`src/rtl/alu_exec.sv`:
```
// alu_exec: execute-stage ALU, 32-bit ops plus int8x4 NN ops; ALU_EXEC_SAT_EN selects saturating ADD/SUB/CONV2D.
// Ports: clk_i, rst_n_i, valid_i/ready_o + ALUCtrl_i/data1_i/data2_i in; valid_o/ready_i + result_o/zero_o out.
module alu_exec (
  input  logic        clk_i,
  input  logic        rst_n_i,
  input  logic        valid_i,
  output logic        ready_o,
  input  logic [3:0]  ALUCtrl_i,
  input  logic [31:0] data1_i,
  input  logic [31:0] data2_i,
  output logic        valid_o,
  input  logic        ready_i,
  output logic [31:0] result_o,
  output logic        zero_o
);

  localparam logic [3:0] OP_SUB  = 4'b0010;
  localparam logic [3:0] OP_AND  = 4'b0011;
  localparam logic [3:0] OP_OR   = 4'b0100;
  localparam logic [3:0] OP_MUL  = 4'b0110;
  localparam logic [3:0] OP_RELU = 4'b0111;
  localparam logic [3:0] OP_MAX  = 4'b1000;
  localparam logic [3:0] OP_FC   = 4'b1001;
  localparam logic [3:0] OP_CONV = 4'b1010;
  localparam logic [3:0] OP_BN   = 4'b1011;

  typedef enum logic [1:0] {
    S_IDLE, S_MUL, S_DOT, S_DONE
  } state_t;

  state_t      state_q, state_d;
  logic [3:0]  op_q, op_d;
  logic [31:0] a_q, a_d;
  logic [31:0] b_q, b_d;
  logic [31:0] prod_q, prod_d;
  logic [31:0] psum_q, psum_d;
  logic [31:0] acc_q, acc_d;
  logic [31:0] res_q, res_d;
  logic        zero_q, zero_d;
  logic [4:0]  cnt_q, cnt_d;
  logic [1:0]  lane_q, lane_d;

  logic signed [15:0] lp;
  logic [31:0] pnx, psum_nx, bn_v;

  function automatic logic [31:0] add_sat(
    input logic [31:0] a,
    input logic [31:0] b,
    input logic        sub
  );
    logic [31:0] bb, s;
    bb = sub ? ~b : b;
    s  = a + bb + {31'd0, sub};
`ifdef ALU_EXEC_SAT_EN
    if (a[31] == bb[31] && s[31] != a[31])
      s = a[31] ? 32'h8000_0000 : 32'h7fff_ffff;
`endif
    return s;
  endfunction

  function automatic logic [31:0] alu1(
    input logic [3:0]  op,
    input logic [31:0] a,
    input logic [31:0] b
  );
    logic [31:0] r;
    r = add_sat(a, b, 1'b0);
    unique case (op)
      OP_SUB: r = add_sat(a, b, 1'b1);
      OP_AND: r = a & b;
      OP_OR:  r = a | b;
      OP_RELU:
        for (int k = 0; k < 4; k++)
          r[8*k +: 8] = a[8*k+7] ? 8'd0 : a[8*k +: 8];
      OP_MAX:
        for (int k = 0; k < 4; k++)
          r[8*k +: 8] =
            ($signed(a[8*k +: 8]) > $signed(b[8*k +: 8]))
            ? a[8*k +: 8] : b[8*k +: 8];
      default: ;
    endcase
    return r;
  endfunction

  always_comb begin
    state_d = state_q;
    op_d    = op_q;
    a_d     = a_q;
    b_d     = b_q;
    prod_d  = prod_q;
    psum_d  = psum_q;
    acc_d   = acc_q;
    res_d   = res_q;
    zero_d  = zero_q;
    cnt_d   = cnt_q;
    lane_d  = lane_q;

    lp      = $signed(a_q[7:0]) * $signed(b_q[7:0]);
    psum_nx = psum_q + {{16{lp[15]}}, lp};
    pnx     = prod_q + (b_q[0] ? a_q : 32'd0);
    bn_v    = $signed(pnx) >>> 8;

    unique case (state_q)
      S_IDLE: if (valid_i) begin
        op_d = ALUCtrl_i;
        a_d  = data1_i;
        b_d  = data2_i;
        unique case (ALUCtrl_i)
          OP_MUL, OP_BN: begin
            if (ALUCtrl_i == OP_BN) begin
              a_d = {{16{data1_i[15]}}, data1_i[15:0]};
              b_d = {{16{data2_i[15]}}, data2_i[15:0]};
            end
            prod_d  = '0;
            cnt_d   = '0;
            state_d = S_MUL;
          end
          OP_FC, OP_CONV: begin
            psum_d  = '0;
            lane_d  = '0;
            state_d = S_DOT;
          end
          default: begin
            res_d   = alu1(ALUCtrl_i, data1_i, data2_i);
            state_d = S_DONE;
          end
        endcase
      end
      // Shift-add: multiplicand moves left, multiplier right.
      S_MUL: begin
        prod_d = pnx;
        a_d    = a_q << 1;
        b_d    = b_q >> 1;
        cnt_d  = cnt_q + 5'd1;
        if (cnt_q == 5'd31) begin
          res_d   = (op_q == OP_BN) ? bn_v : pnx;
          state_d = S_DONE;
        end
      end
      // Operands shift down a lane per cycle; lane 0 is always used.
      S_DOT: begin
        psum_d = psum_nx;
        a_d    = a_q >> 8;
        b_d    = b_q >> 8;
        lane_d = lane_q + 2'd1;
        if (lane_q == 2'd3) begin
          acc_d   = (op_q == OP_FC) ? psum_nx
                  : add_sat(acc_q, psum_nx, 1'b0);
          res_d   = acc_d;
          state_d = S_DONE;
        end
      end
      S_DONE: if (ready_i) state_d = S_IDLE;
      default: state_d = S_IDLE;
    endcase

    if (state_q != S_DONE && state_d == S_DONE)
      zero_d = (res_d == 32'd0);
  end

  always_ff @(posedge clk_i or negedge rst_n_i) begin
    if (!rst_n_i) begin
      state_q <= S_IDLE;
      op_q    <= '0;
      a_q     <= '0;
      b_q     <= '0;
      prod_q  <= '0;
      psum_q  <= '0;
      acc_q   <= '0;
      res_q   <= '0;
      zero_q  <= 1'b0;
      cnt_q   <= '0;
      lane_q  <= '0;
    end else begin
      state_q <= state_d;
      op_q    <= op_d;
      a_q     <= a_d;
      b_q     <= b_d;
      prod_q  <= prod_d;
      psum_q  <= psum_d;
      acc_q   <= acc_d;
      res_q   <= res_d;
      zero_q  <= zero_d;
      cnt_q   <= cnt_d;
      lane_q  <= lane_d;
    end
  end

  assign ready_o  = rst_n_i && (state_q == S_IDLE);
  assign valid_o  = (state_q == S_DONE);
  assign result_o = res_q;
  assign zero_o   = zero_q;

endmodule

```
`config.mk`:
```
export PLATFORM = asap7
export DESIGN_NAME = alu_exec
export DESIGN_NICKNAME = d
export VERILOG_FILES = /design/src/rtl/alu_exec.sv
export SDC_FILE = /design/constraint.sdc
export NUM_CORES = 1
export LEC_CHECK = 0
export BUFFER_PORTS_ARGS = -buffer_cell BUFx3_ASAP7_75t_R
export CAP_MARGIN = 20
export CORE_MARGIN = 1
export CORE_UTILIZATION = 48
export CORNER = TC
export CTS_BUF_LIST = BUFx4_ASAP7_75t_R
export DETAILED_ROUTE_END_ITERATION = 12
export PLACE_DENSITY_LB_ADDON = 0.3
export SETUP_SLACK_MARGIN = 30.0
export SLEW_MARGIN = 20
export SYNTH_ARGS = -nofsm -noshare
export SYNTH_HDL_FRONTEND = slang
export SYNTH_SLANG_ARGS = --single-unit
```
`constraint.sdc`:
```
# times in ps, capacitances in fF
create_clock -name clk_i -period 1750 [get_ports clk_i]
set_input_delay 87.5 -clock clk_i [delete_from_list [all_inputs] [get_ports clk_i]]
set_output_delay 87.5 -clock clk_i [all_outputs]
set_load 0.5 [all_outputs]
```
==> results of run 1 <==
[kinds of logic (layout without fill, tap and decap cells)]
kind of cell	Yosys count	count (layout)	share of synthesized area [%]
AO/OA/AOI/OAI	1072	1072	32.42
XOR/XNOR	246	246	9.935
adder cells (fa/ha/maj)	146	146	5.940
buffers and inverters	621	562	9.106
flip-flops	206	206	19.65
other	1	206	0.01101
AND/OR/NAND/NOR	994	994	22.94
[worst max-delay path by stage]
stage | startpoint | endpoint
2_1_floorplan | b_q[0]$_DFFE_PN0P_ | zero_o$_DFFE_PN0P_
3_3_place_gp | a_q[2]$_DFFE_PN0P_ | zero_o$_DFFE_PN0P_
3_5_place_dp | b_q[0]$_DFFE_PN0P_ | zero_o$_DFFE_PN0P_
4_1_cts | b_q[0]$_DFFE_PN0P_ | zero_o$_DFFE_PN0P_
5_1_grt | b_q[0]$_DFFE_PN0P_ | zero_o$_DFFE_PN0P_
6_report | b_q[2]$_DFFE_PN0P_ | zero_o$_DFFE_PN0P_
[cell usage after synthesis (all sizes together) (50+ instances only)]
cell type and number:
INV 358, AO21 312, BUF 263, DFFASRHQN 206
XNOR2 189, AND2 173, NAND2 170, OA21 159
NOR2 140, AND3 135, OR3 127, OR2 102
AO221 97, OA211 97, MAJ 85, OAI21 72
FA 61, OAI22 57, XOR2 57, AOI21 55
OR4 55, AO32 50
[routing by layer]
| layer | wire, µm | part of all wire, % | up-vias | GRT usage [%] |
|---|---|---|---|---|
| M1 | - | - | 11607 | - |
| M2 | 3658 | 36 | 18076 | 30.50 |
| M3 | 5125 | 50 | 2233 | 26.34 |
| M4 | 1259 | 12 | 164 | 2.847 |
| M5 | 189 | 1.8 | 4 | 1.749 |
| M6 | 3 | 0.029 | 0 | 0 |
| M7 | 0 | 0 | - | 0 |
[worst register-to-register path: cells and delay by family, from the launching register on]
kind / cells / stage delay (ps)
AOI/OAI and AO/OA: 10 / 395
and+or+nand+nor: 7 / 339
adders and majority gates: 4 / 291
xor gates and xnor gates: 4 / 212
DFF: 1 / 113
buffers and inverters: 3 / 61
[timing repair]
action	in CTS	in global routing
setup buffers	0	0
gates resized for setup	0	0
hold buffers	3	0
endpoints found under the hold margin	33	0
[cell type report]
| cell class | instances | area (µm²) |
|---|---|---|
| Fill cell | 4536 | 410.1 |
| Multi-Input combinational cell | 2458 | 283.1 |
| Sequential cell | 206 | 78.09 |
| Inverter | 358 | 15.73 |
| Timing Repair Buffer | 134 | 12.15 |
| Tie cell | 206 | 9.010 |
| Tap cell | 266 | 7.757 |
| Clock buffer | 48 | 4.899 |
| Clock inverter | 22 | 1.356 |
[sequential cells by signal, indices dropped and copies added (netlist names)]
register / count
b_q: 32
state_q: 2
zero_o: 1
acc_q: 32
a_q: 32
lane_q: 2
result_o: 32
cnt_q: 5
psum_q: 32
op_q: 4
prod_q: 32
[metrics by stage]
step / hold WS (ps) / worst slack (ps)
after floorplan: 55.05 / 210.0
after global placement: 58.24 / 332.7
after detailed placement: 58.54 / 331.3
after CTS: 13.51 / 330.6
after global routing: 12.63 / 277.2
final: 20.35 / 313.9
==> impl_results.md, run 1 <==
* Status: complete, no violations
* Crit path DAT at 1516 ps
* Crit. path cell count at 28
* Clock Latency Late Sink at 105 ps
* First-pass GRT wire length at 15.26 mm
* Hold Path Class: in2reg
* Final setup violation count at 0
* Post-DP HPWL at 7.792 mm
* MaxCap Viol Count at 0
* Clock transition at path regs at 19 ps
* Reg2Reg Launch Point: b_q[2]$_DFFE_PN0P_
* Worst-path fanout max at 30
* Reg2reg setup slack at 314 ps
* Post-Place Cell Area at 405.3 µm²
* Area Growth Syn to Fin at 3.691%
* Drt pass-1 iters at 4
* Starting Density at 48.33%
* Core area at 822.2 µm²
* Vias in the first global route at 27364
* RSZ-0062 raised after global routing: no
* Cell row count at 106
* GR Overflow Total at 0
* DR WL/cell at 2.768 µm
* Main synth FF type: DFFASRHQNx1
* Most common cell after layout, fill and taps aside: INVx1
* Worst Hold Depth at 3
* Global Route Usage Sum at 12.66%
* Fin crit share at 82.07%
* Top Family by Delay on Critical Path: compound AO/OA/AOI/OAI gates
* Most common cell on crit path: FAx1
* PortBufs at 106
* ANT nets after route at 0
* H-tree lvl count at 2
* Crit start category: register
* Fmax at 696.3 MHz
* Hold Path Origin: ready_i
* Buffers & Inverters on Critical Path at 3
* R2R depth at 28
* Die area at 947.0 µm²
* Die height at 30.77 µm
* WS Path Type: reg2reg
* Clock buffer depth at 3
* Largest net degree at the start of global routing at 89
* Post-synthesis sequential area ratio at 19.65%
* Leading cell types in the layout, fill and taps excluded: 355 x INVx1, 310 x AO21x1, 206 x DFFASRHQNx1, 206 x TIEHIx1, 187 x XNOR2x2
* TritonCTS buffer count at 39
* Max-slew violation count at 0
* Finished Core Util at 50.12%
* Flops & latches, synth at 206
* Worst slew margin at 21.99%
* Endpoint class of the critical path: register
* Worst hold endpoint: state_q[0]$_DFF_PN0_
* Final Non-Filler Cells at 3698
* Area contributors post-synth: DFFASRHQNx1 20%, XNOR2x2 7.5%, AO21x1 6.8%, BUFx2 4.5%, OA21x2 4.1%
* Final Net Count at 3536
* Asr flop ratio synth at 100.0%
* IO Count at 107
* Fin area at 412.1 µm²
* Syn Inst Count at 3286
* Initial DRC count at 1001
* Die Wd at 30.77 µm
* Syn Area/Cell at 0.1209 µm²
* Post-synth top area share at 19.65%
* CTS tree: built
* N_diodes at 0
* Least-Margin Pin Slew at 249.6 ps
* Fin Setup TNS at 0 ps
* Clock sinks at 206
* Crit-path max cell delay at 169 ps
* Final Hold Vio Count at 0
* Area of the mapped netlist at 397.4 µm²
* Root Driver: BUFx4
* Slowest stage cell, crit path: FAx1
* Placed Cells at 3623
* Reg2reg end: zero_o$_DFFE_PN0P_
* Via density at 8.676
* Vias at 32084
* Routed wire length at 10.24 mm
* Post-synthesis cell type count at 58
* WP data required at 1829 ps
* Yosys warning total at 1
* Largest area contributor in the netlist: DFFASRHQNx1
* Residual DRC at 0
* Fin crit period at 1436 ps
* Skew final at 12.46 ps
* Placer Congestion at 0.6207
* Layout cell share with drive strength beyond 1 at 34.82%
Power of run 1 is left out: the tool's default activity adds up to more than one toggle a clock period on the data nets, which glitch-free logic cannot reach.
==> run 2: changes to the inputs <==
--- a/config.mk
+++ b/config.mk
@@ -5,6 +5,7 @@
 export SDC_FILE = /design/constraint.sdc
 export NUM_CORES = 1
 export LEC_CHECK = 0
+export ABC_AREA = 1
 export BUFFER_PORTS_ARGS = -buffer_cell BUFx3_ASAP7_75t_R
 export CAP_MARGIN = 20
 export CORE_MARGIN = 1
==> constraint.sdc (replaced) <==
# times in ps, capacitances in fF
create_clock -name clk_i -period 1330 [get_ports clk_i]
set_input_delay 66.5 -clock clk_i [delete_from_list [all_inputs] [get_ports clk_i]]
set_output_delay 66.5 -clock clk_i [all_outputs]
set_load 0.5 [all_outputs]
==> run 2 against run 1 <==
Against the previous run: maximum frequency increased by 15%; hold slack got worse by 12 ps; register-to-register slack got worse by 230 ps; highest routed layer is now M5; largest cell class unchanged; worst setup slack got worse by 230 ps; synthesized cell count increased by 3.6%.
==> impl_results.md, run 2 <==
* Status: complete, no violations
* Routed wire length at 9.830 mm (-4.0%)
* Slowest stage cell, crit path: DFFASRHQNx1
* Clock Latency Late Sink at 101 ps (-4 ps)
* Placer Congestion at 0.6203 (about the same)
* Post-synthesis sequential area ratio at 20.54% (+0.89 points)
* Post-synth top area share at 20.54% (+0.89 points)
* First-pass GRT wire length at 14.86 mm (-2.6%)
* H-tree lvl count at 2 (unchanged)
* Crit start category: register
* Post-Place Cell Area at 397.4 µm² (-1.9%)
* Max-slew violation count at 0 (unchanged)
* Cell row count at 103 (-2.8%)
* Post-synthesis cell type count at 42 (-28%)
* CTS tree: built
* Starting Density at 48.69% (+0.36 points)
* Crit path DAT at 1328 ps (-187 ps)
* Residual DRC at 0 (unchanged)
* Reg2reg setup slack at 81 ps (-233 ps)
* Vias at 30554 (-4.8%)
* Syn Area/Cell at 0.1117 µm² (-7.7%)
* Most common cell on crit path: INVx1
* Hold Path Class: in2reg
* Vias in the first global route at 26689 (-2.5%)
* Syn Inst Count at 3405 (+3.6%)
* Most instantiated cells after synthesis: 619 x INVx1, 402 x AO21x1, 340 x NOR2x1, 242 x NAND2x1, 210 x OAI21x1
* Global Route Usage Sum at 12.95% (+0.28 points)
* Fin Setup TNS at 0 ps (unchanged)
* Area Growth Syn to Fin at 6.465%
* Die height at 30.15 µm (-2.0%)
* Clock sinks at 206 (unchanged)
* Least-Margin Pin Slew at 271.8 ps (+22.14 ps)
* Final Net Count at 3786 (+7.1%)
* MaxCap Viol Count at 0 (unchanged)
* Drt pass-1 iters at 4 (unchanged)
* DR WL/cell at 2.496 µm (-9.8%)
* Fin area at 404.8 µm² (-1.8%)
* Asr flop ratio synth at 100.0% (unchanged)
* Skew final at 10.23 ps (-2.227 ps)
* WP data required at 1409 ps (-420 ps)
* ANT nets after route at 0 (unchanged)
* Crit-path max cell delay at 109 ps (-60 ps)
* Via density at 7.757 (-11%)
* Clock buffer depth at 3 (unchanged)
* Layout cell share with drive strength beyond 1 at 21.03% (-14 points)
* TritonCTS buffer count at 40 (+2.6%)
* Largest net degree at the start of global routing at 145 (+63%)
* Yosys warning total at 1 (unchanged)
* Most common cell after layout, fill and taps aside: INVx1
* Die Wd at 30.15 µm (-2.0%)
* Finished Core Util at 51.84% (+1.7 points)
* Endpoint class of the critical path: register
* WS Path Type: reg2reg
* Initial DRC count at 621 (-38%)
* Core area at 780.9 µm² (-5.0%)
* GR Overflow Total at 0 (unchanged)
* Flops & latches, synth at 206 (unchanged)
* Area of the mapped netlist at 380.2 µm² (-4.3%)
* Die area at 908.7 µm² (-4.0%)
* RSZ-0062 raised after global routing: no
* Most common cell in the netlist: INVx1
* Fin crit share at 93.92% (+12 points)
* PortBufs at 106 (unchanged)
* Leading cell types in the layout, fill and taps excluded: 619 x INVx1, 402 x AO21x1, 340 x NOR2x1, 242 x NAND2x1, 210 x OAI21x1
* Area contributors post-synth: DFFASRHQNx1 21%, AO21x1 9.2%, NOR2x1 7.8%, INVx1 7.1%, OAI21x1 6.4%
* Root Driver: BUFx4
* IO Count at 107 (unchanged)
* Worst-path fanout max at 10 (-67%)
* Final Hold Vio Count at 0 (unchanged)
* Largest area contributor in the netlist: DFFASRHQNx1
* Post-DP HPWL at 7.814 mm (+0.28%)
* N_diodes at 0 (unchanged)
* Clock transition at path regs at 18 ps (about the same)
* Final setup violation count at 0 (unchanged)
* Fmax at 800.5 MHz (+15%)
* Fin crit period at 1249 ps (-187.0 ps)
* Worst slew margin at 15.08% (-6.9 points)
* Main synth FF type: DFFASRHQNx1
## run 2: cell types whose count changed after synthesis, moves of 73 or more
| cell | previous run | this run |
|---|---|---|
| INVx1 | 356 | 619 |
| NOR2x1 | 140 | 340 |
| XNOR2x2 | 187 | 25 |
| OAI21x1 | 72 | 210 |
| AOI21x1 | 55 | 184 |
| BUFx2 | 246 | 129 |
| OR3x1 | 124 | 28 |
| AO21x1 | 310 | 402 |
| OR2x2 | 100 | 15 |
| OA211x2 | 97 | 14 |
| XOR2x2 | 57 | 133 |
| MAJx2 | 85 | 11 |
| NAND2x1 | 169 | 242 |
## run 2: worst paths after layout
path | from | end | cells after the start
worst max-delay path | a_q[7]$_DFFE_PN0P_ | zero_o$_DFFE_PN0P_ | 43
worst min-delay path | data1_i[9] | a_q[9]$_DFFE_PN0P_ | 3
max in group asynchronous | rst_n_i | acc_q[23]$_DFFE_PN0P_ | 4
worst max register to register | a_q[7]$_DFFE_PN0P_ | zero_o$_DFFE_PN0P_ | 43
worst min register to register | acc_q[28]$_DFFE_PN0P_ | acc_q[28]$_DFFE_PN0P_ | 1
min in group asynchronous | rst_n_i | b_q[2]$_DFFE_PN0P_ | 4
## run 2: timing repair
action / CTS / global route
hold buffers: 10 / 3
setup buffers: 0 / 1
resized for setup: 0 / 0
endpoints found under the setup margin: 0 / 1
hold endpoints to repair: 19 / 3
## run 2: worst max-delay path: cells and delay by family, from the launching register on
kind / cells / cell delay, ps
AND/OR/NAND/NOR: 17 / 405
AO/OA/AOI/OAI: 13 / 323
buffers and inverters: 9 / 194
adder cells (fa/ha/maj): 3 / 152
flip-flops: 1 / 109
XOR/XNOR: 1 / 33
## run 2: cells by family (layout without fill, tap and decap cells)
family	count (synthesis)	count (layout)	share of synthesized area, %
compound gates	1169	1169	33.53
flops	206	206	20.54
other cells	1	206	0.01150
buf+inv	768	839	10.07
simple gates	1030	1030	25.49
fa+ha+maj	72	72	3.654
xor+xnor	159	159	6.710
## run 2: stage by stage
stage	instances	setup WS, ps	hold slack (ps)
after global placement	3855	110.4	56.56
after floorplan	3610	245.6	45.34
after CTS	3935	84.95	0.4249
after detailed placement	3855	91.28	56.84
final	3939	80.81	8.503
after global routing	3939	30.79	0.1855
## run 2: area by class of cell
class / count / area [µm²]
Sequential cell: 206 / 78.09
Inverter: 627 / 27.60
Multi-Input combinational cell: 2430 / 263.8
Clock buffer: 51 / 5.205
Clock inverter: 19 / 1.166
Tap cell: 258 / 7.523
Tie cell: 206 / 9.010
Timing Repair Buffer: 142 / 12.41
Fill cell: 4304 / 376.1
## run 2: metal layers
layer / routed length, µm / share of wire (%) / vias to the layer above / track usage, %
M7: 0 / 0 / - / 0
M2: 3582 / 36 / 16882 / 31.79
M4: 1205 / 12 / 177 / 2.450
M1: - / - / 11431 / -
M6: 0 / 0 / 0 / 0
M3: 4827 / 49 / 2064 / 26.64
M5: 214 / 2.2 / 0 / 2.042
Power of run 2 is left out for the same reason.
==> run 3: changes to the inputs <==
--- a/config.mk
+++ b/config.mk
@@ -14,6 +14,7 @@
 export CTS_BUF_LIST = BUFx4_ASAP7_75t_R
 export DETAILED_ROUTE_END_ITERATION = 12
 export PLACE_DENSITY_LB_ADDON = 0.3
+export REMOVE_ABC_BUFFERS = 1
 export SETUP_SLACK_MARGIN = 30.0
 export SLEW_MARGIN = 20
 export SYNTH_ARGS = -nofsm -noshare
==> constraint.sdc (replaced) <==
# times in ps, capacitances in fF
create_clock -name clk_i -period 1030 [get_ports clk_i]
set_input_delay 51.5 -clock clk_i [delete_from_list [all_inputs] [get_ports clk_i]]
set_output_delay 51.5 -clock clk_i [all_outputs]
set_load 0.5 [all_outputs]
==> run 3 against run 2 <==
Against the previous run: the run now ends with negative setup slack unresolved; core utilization rose by 5.3 points; via count increased by 5.9%; design area is 10% higher; sequential share of layout area is 1.8 points lower; critical path type unchanged; largest cell class unchanged.
==> impl_results.md, run 3 (synthesis results as in run 2) <==
* Status: complete, but fails checks
* Failing checks: negative setup slack
* Fin Setup TNS at -68.29 ps (-68.29 ps)
* Vias in the first global route at 28311 (+6.1%)
* ANT nets after route at 0 (unchanged)
* Die Wd at 30.15 µm (unchanged)
* Crit path DAT at 1143 ps (-186 ps)
* Min Hold Slack at 8.873 ps (+0.3699 ps)
* Worst Hold Depth at 3 (unchanged)
* Reg2reg end: zero_o$_DFFE_PN0P_
* Routed wire length at 10.02 mm (+2.0%)
* Die area at 908.7 µm² (unchanged)
* Most common cell on crit path: NAND2x1
* Slowest stage cell, crit path: DFFASRHQNx1
* Area occupied by multi-input gates at 265.9 µm² (+0.80%)
* GR Overflow Total at 0 (unchanged)
* Crit start category: register
* Area Growth Syn to Fin at 17.34%
* RSZ-0062 raised after global routing: yes
* Residual DRC at 0 (unchanged)
* WL M2 at 3.469 mm (-3.2%)
* Die height at 30.15 µm (unchanged)
* Place WS at -54.99 ps (-146.3 ps)
* CTS tree: built
* Least-Margin Pin Slew at 227.9 ps (-43.90 ps)
* R2R depth at 45 (+4.7%)
* Endpoint class of the critical path: register
* Final Non-Filler Cells at 4361 (+11%)
* Buffers & Inverters on Critical Path at 11 (+2)
* Final setup violation count at 5 (+5)
* Drt pass-1 iters at 4 (unchanged)
* Vias at 32366 (+5.9%)
* Fin crit period at 1052 ps (-196.8 ps)
* Layout cell share with drive strength beyond 1 at 30.25% (+9.2 points)
* Reg2Reg Launch Point: b_q[5]$_DFFE_PN0P_
* Hold Path Origin: data1_i[6]
* WP data required at 1120 ps (-289 ps)
* Clock Latency Late Sink at 99 ps (-2 ps)
* Global Route Usage Sum at 13.21% (+0.26 points)
* Via density at 7.422 (-4.3%)
* Starting Density at 48.69% (unchanged)
* Clock transition at path regs at 19 ps (about the same)
* Clock sinks at 206 (unchanged)
* WS Path Type: reg2reg
* DR WL/cell at 2.299 µm (-7.9%)
* Initial DRC count at 674 (+8.5%)
* DR WL M4 at 1.285 mm (+6.6%)
* Final Net Count at 4214 (+11%)
* Register area at 78.09 µm² (unchanged)
* IO Count at 107 (unchanged)
* Reg2reg setup slack at -22 ps (-103 ps)
* Largest net degree at the start of global routing at 108 (-26%)
* MaxCap Viol Count at 0 (unchanged)
* H-tree lvl count at 2 (unchanged)
* Worst hold endpoint: a_q[6]$_DFFE_PN0P_
* Most common cell after layout, fill and taps aside: INVx1
* Top Family by Delay on Critical Path: simple AND/OR/NAND/NOR gates
* Skew final at 7.407 ps (-2.823 ps)
* Crit-path max cell delay at 67 ps (-42 ps)
* Highest routed layer: M5
* Core area at 780.9 µm² (unchanged)
* Clock buffer depth at 3 (unchanged)
* Placer Congestion at 0.6165 (-0.61%)
* Final Hold Vio Count at 0 (unchanged)
* Fin crit share at 102.2% (+8.3 points)
* Max-slew violation count at 0 (unchanged)
* Final WS setup at -22.39 ps (-103.2 ps)
* First-pass GRT wire length at 15.25 mm (+2.7%)
* DR WL M3 at 5.056 mm (+4.7%)
* Hold Path Class: in2reg
* Leading cell types in the layout, fill and taps excluded: 605 x INVx1, 470 x BUFx3, 401 x AO21x1, 324 x NOR2x1, 233 x NAND2x1
* Worst-path fanout max at 4 (-6)
* Post-DP HPWL at 7.952 mm (+1.8%)
* Worst slew margin at 28.79% (+14 points)
* Placed Cells at 4178 (+8.4%)
* Number of fill cells in the layout at 4280 (-0.56%)
* Root Driver: BUFx4
* PortBufs at 106 (unchanged)
* Fmax at 950.2 MHz (+19%)
* N_diodes at 0 (unchanged)
* TritonCTS buffer count at 37 (-7.5%)
* Cell row count at 103 (unchanged)
[run 3: worst register-to-register path, delay by kind of cell, from the launching register on]
family | cells | stage delay [ps]
and+or+nand+nor | 18 | 361
AOI/OAI and AO/OA | 12 | 209
buffers and inverters | 11 | 206
adders and majority gates | 4 | 201
DFF | 1 | 67
[run 3: final cells by class]
class / count / share of cell area, %
multi-input cells: 2430 / 59.60
well taps: 258 / 1.686
clock buffers: 55 / 1.258
inverters: 627 / 6.235
clock inverters: 6 / 0.07842
tie cells: 206 / 2.019
flip-flops and latches: 206 / 17.50
repair buffers: 573 / 11.62
[run 3: how the worst max path moves through the flow]
stage | depth (start not counted) | startpoint | endpoint | slack [ps]
detailed placement | 39 | b_q[5]$_DFFE_PN0P_ | zero_o$_DFFE_PN0P_ | -55
floorplan | 43 | b_q[0]$_DFFE_PN0P_ | zero_o$_DFFE_PN0P_ | -104
global route | 45 | b_q[5]$_DFFE_PN0P_ | zero_o$_DFFE_PN0P_ | -80
finish | 45 | b_q[5]$_DFFE_PN0P_ | zero_o$_DFFE_PN0P_ | -22
CTS | 46 | b_q[2]$_DFFE_PN0P_ | zero_o$_DFFE_PN0P_ | -6
global placement | 39 | b_q[5]$_DFFE_PN0P_ | zero_o$_DFFE_PN0P_ | -38
[run 3: repair_timing]
item	4_1_cts	5_1_grt
pin swaps	89	29
cloned	0	0
setup endpoints to repair	23	27
endpoints found under the hold margin	151	2
setup buffers	42	14
hold buffers	63	2
[run 3: per-stage QoR]
stage,util (%),area [µm²]
after floorplan,-,378.5
after global placement,54.65,426.7
after CTS,56.81,443.7
after detailed placement,54.65,426.7
after global routing,57.14,446.2
final,57.14,446.2
[run 3: layer usage]
layer	vias to the layer above	track usage, %
M7	-	0
M3	2122	28.11
M6	0	0
M1	12279	-
M4	182	2.637
M2	17783	31.41
M5	0	1.828
Power of run 3 is left out for the same reason.
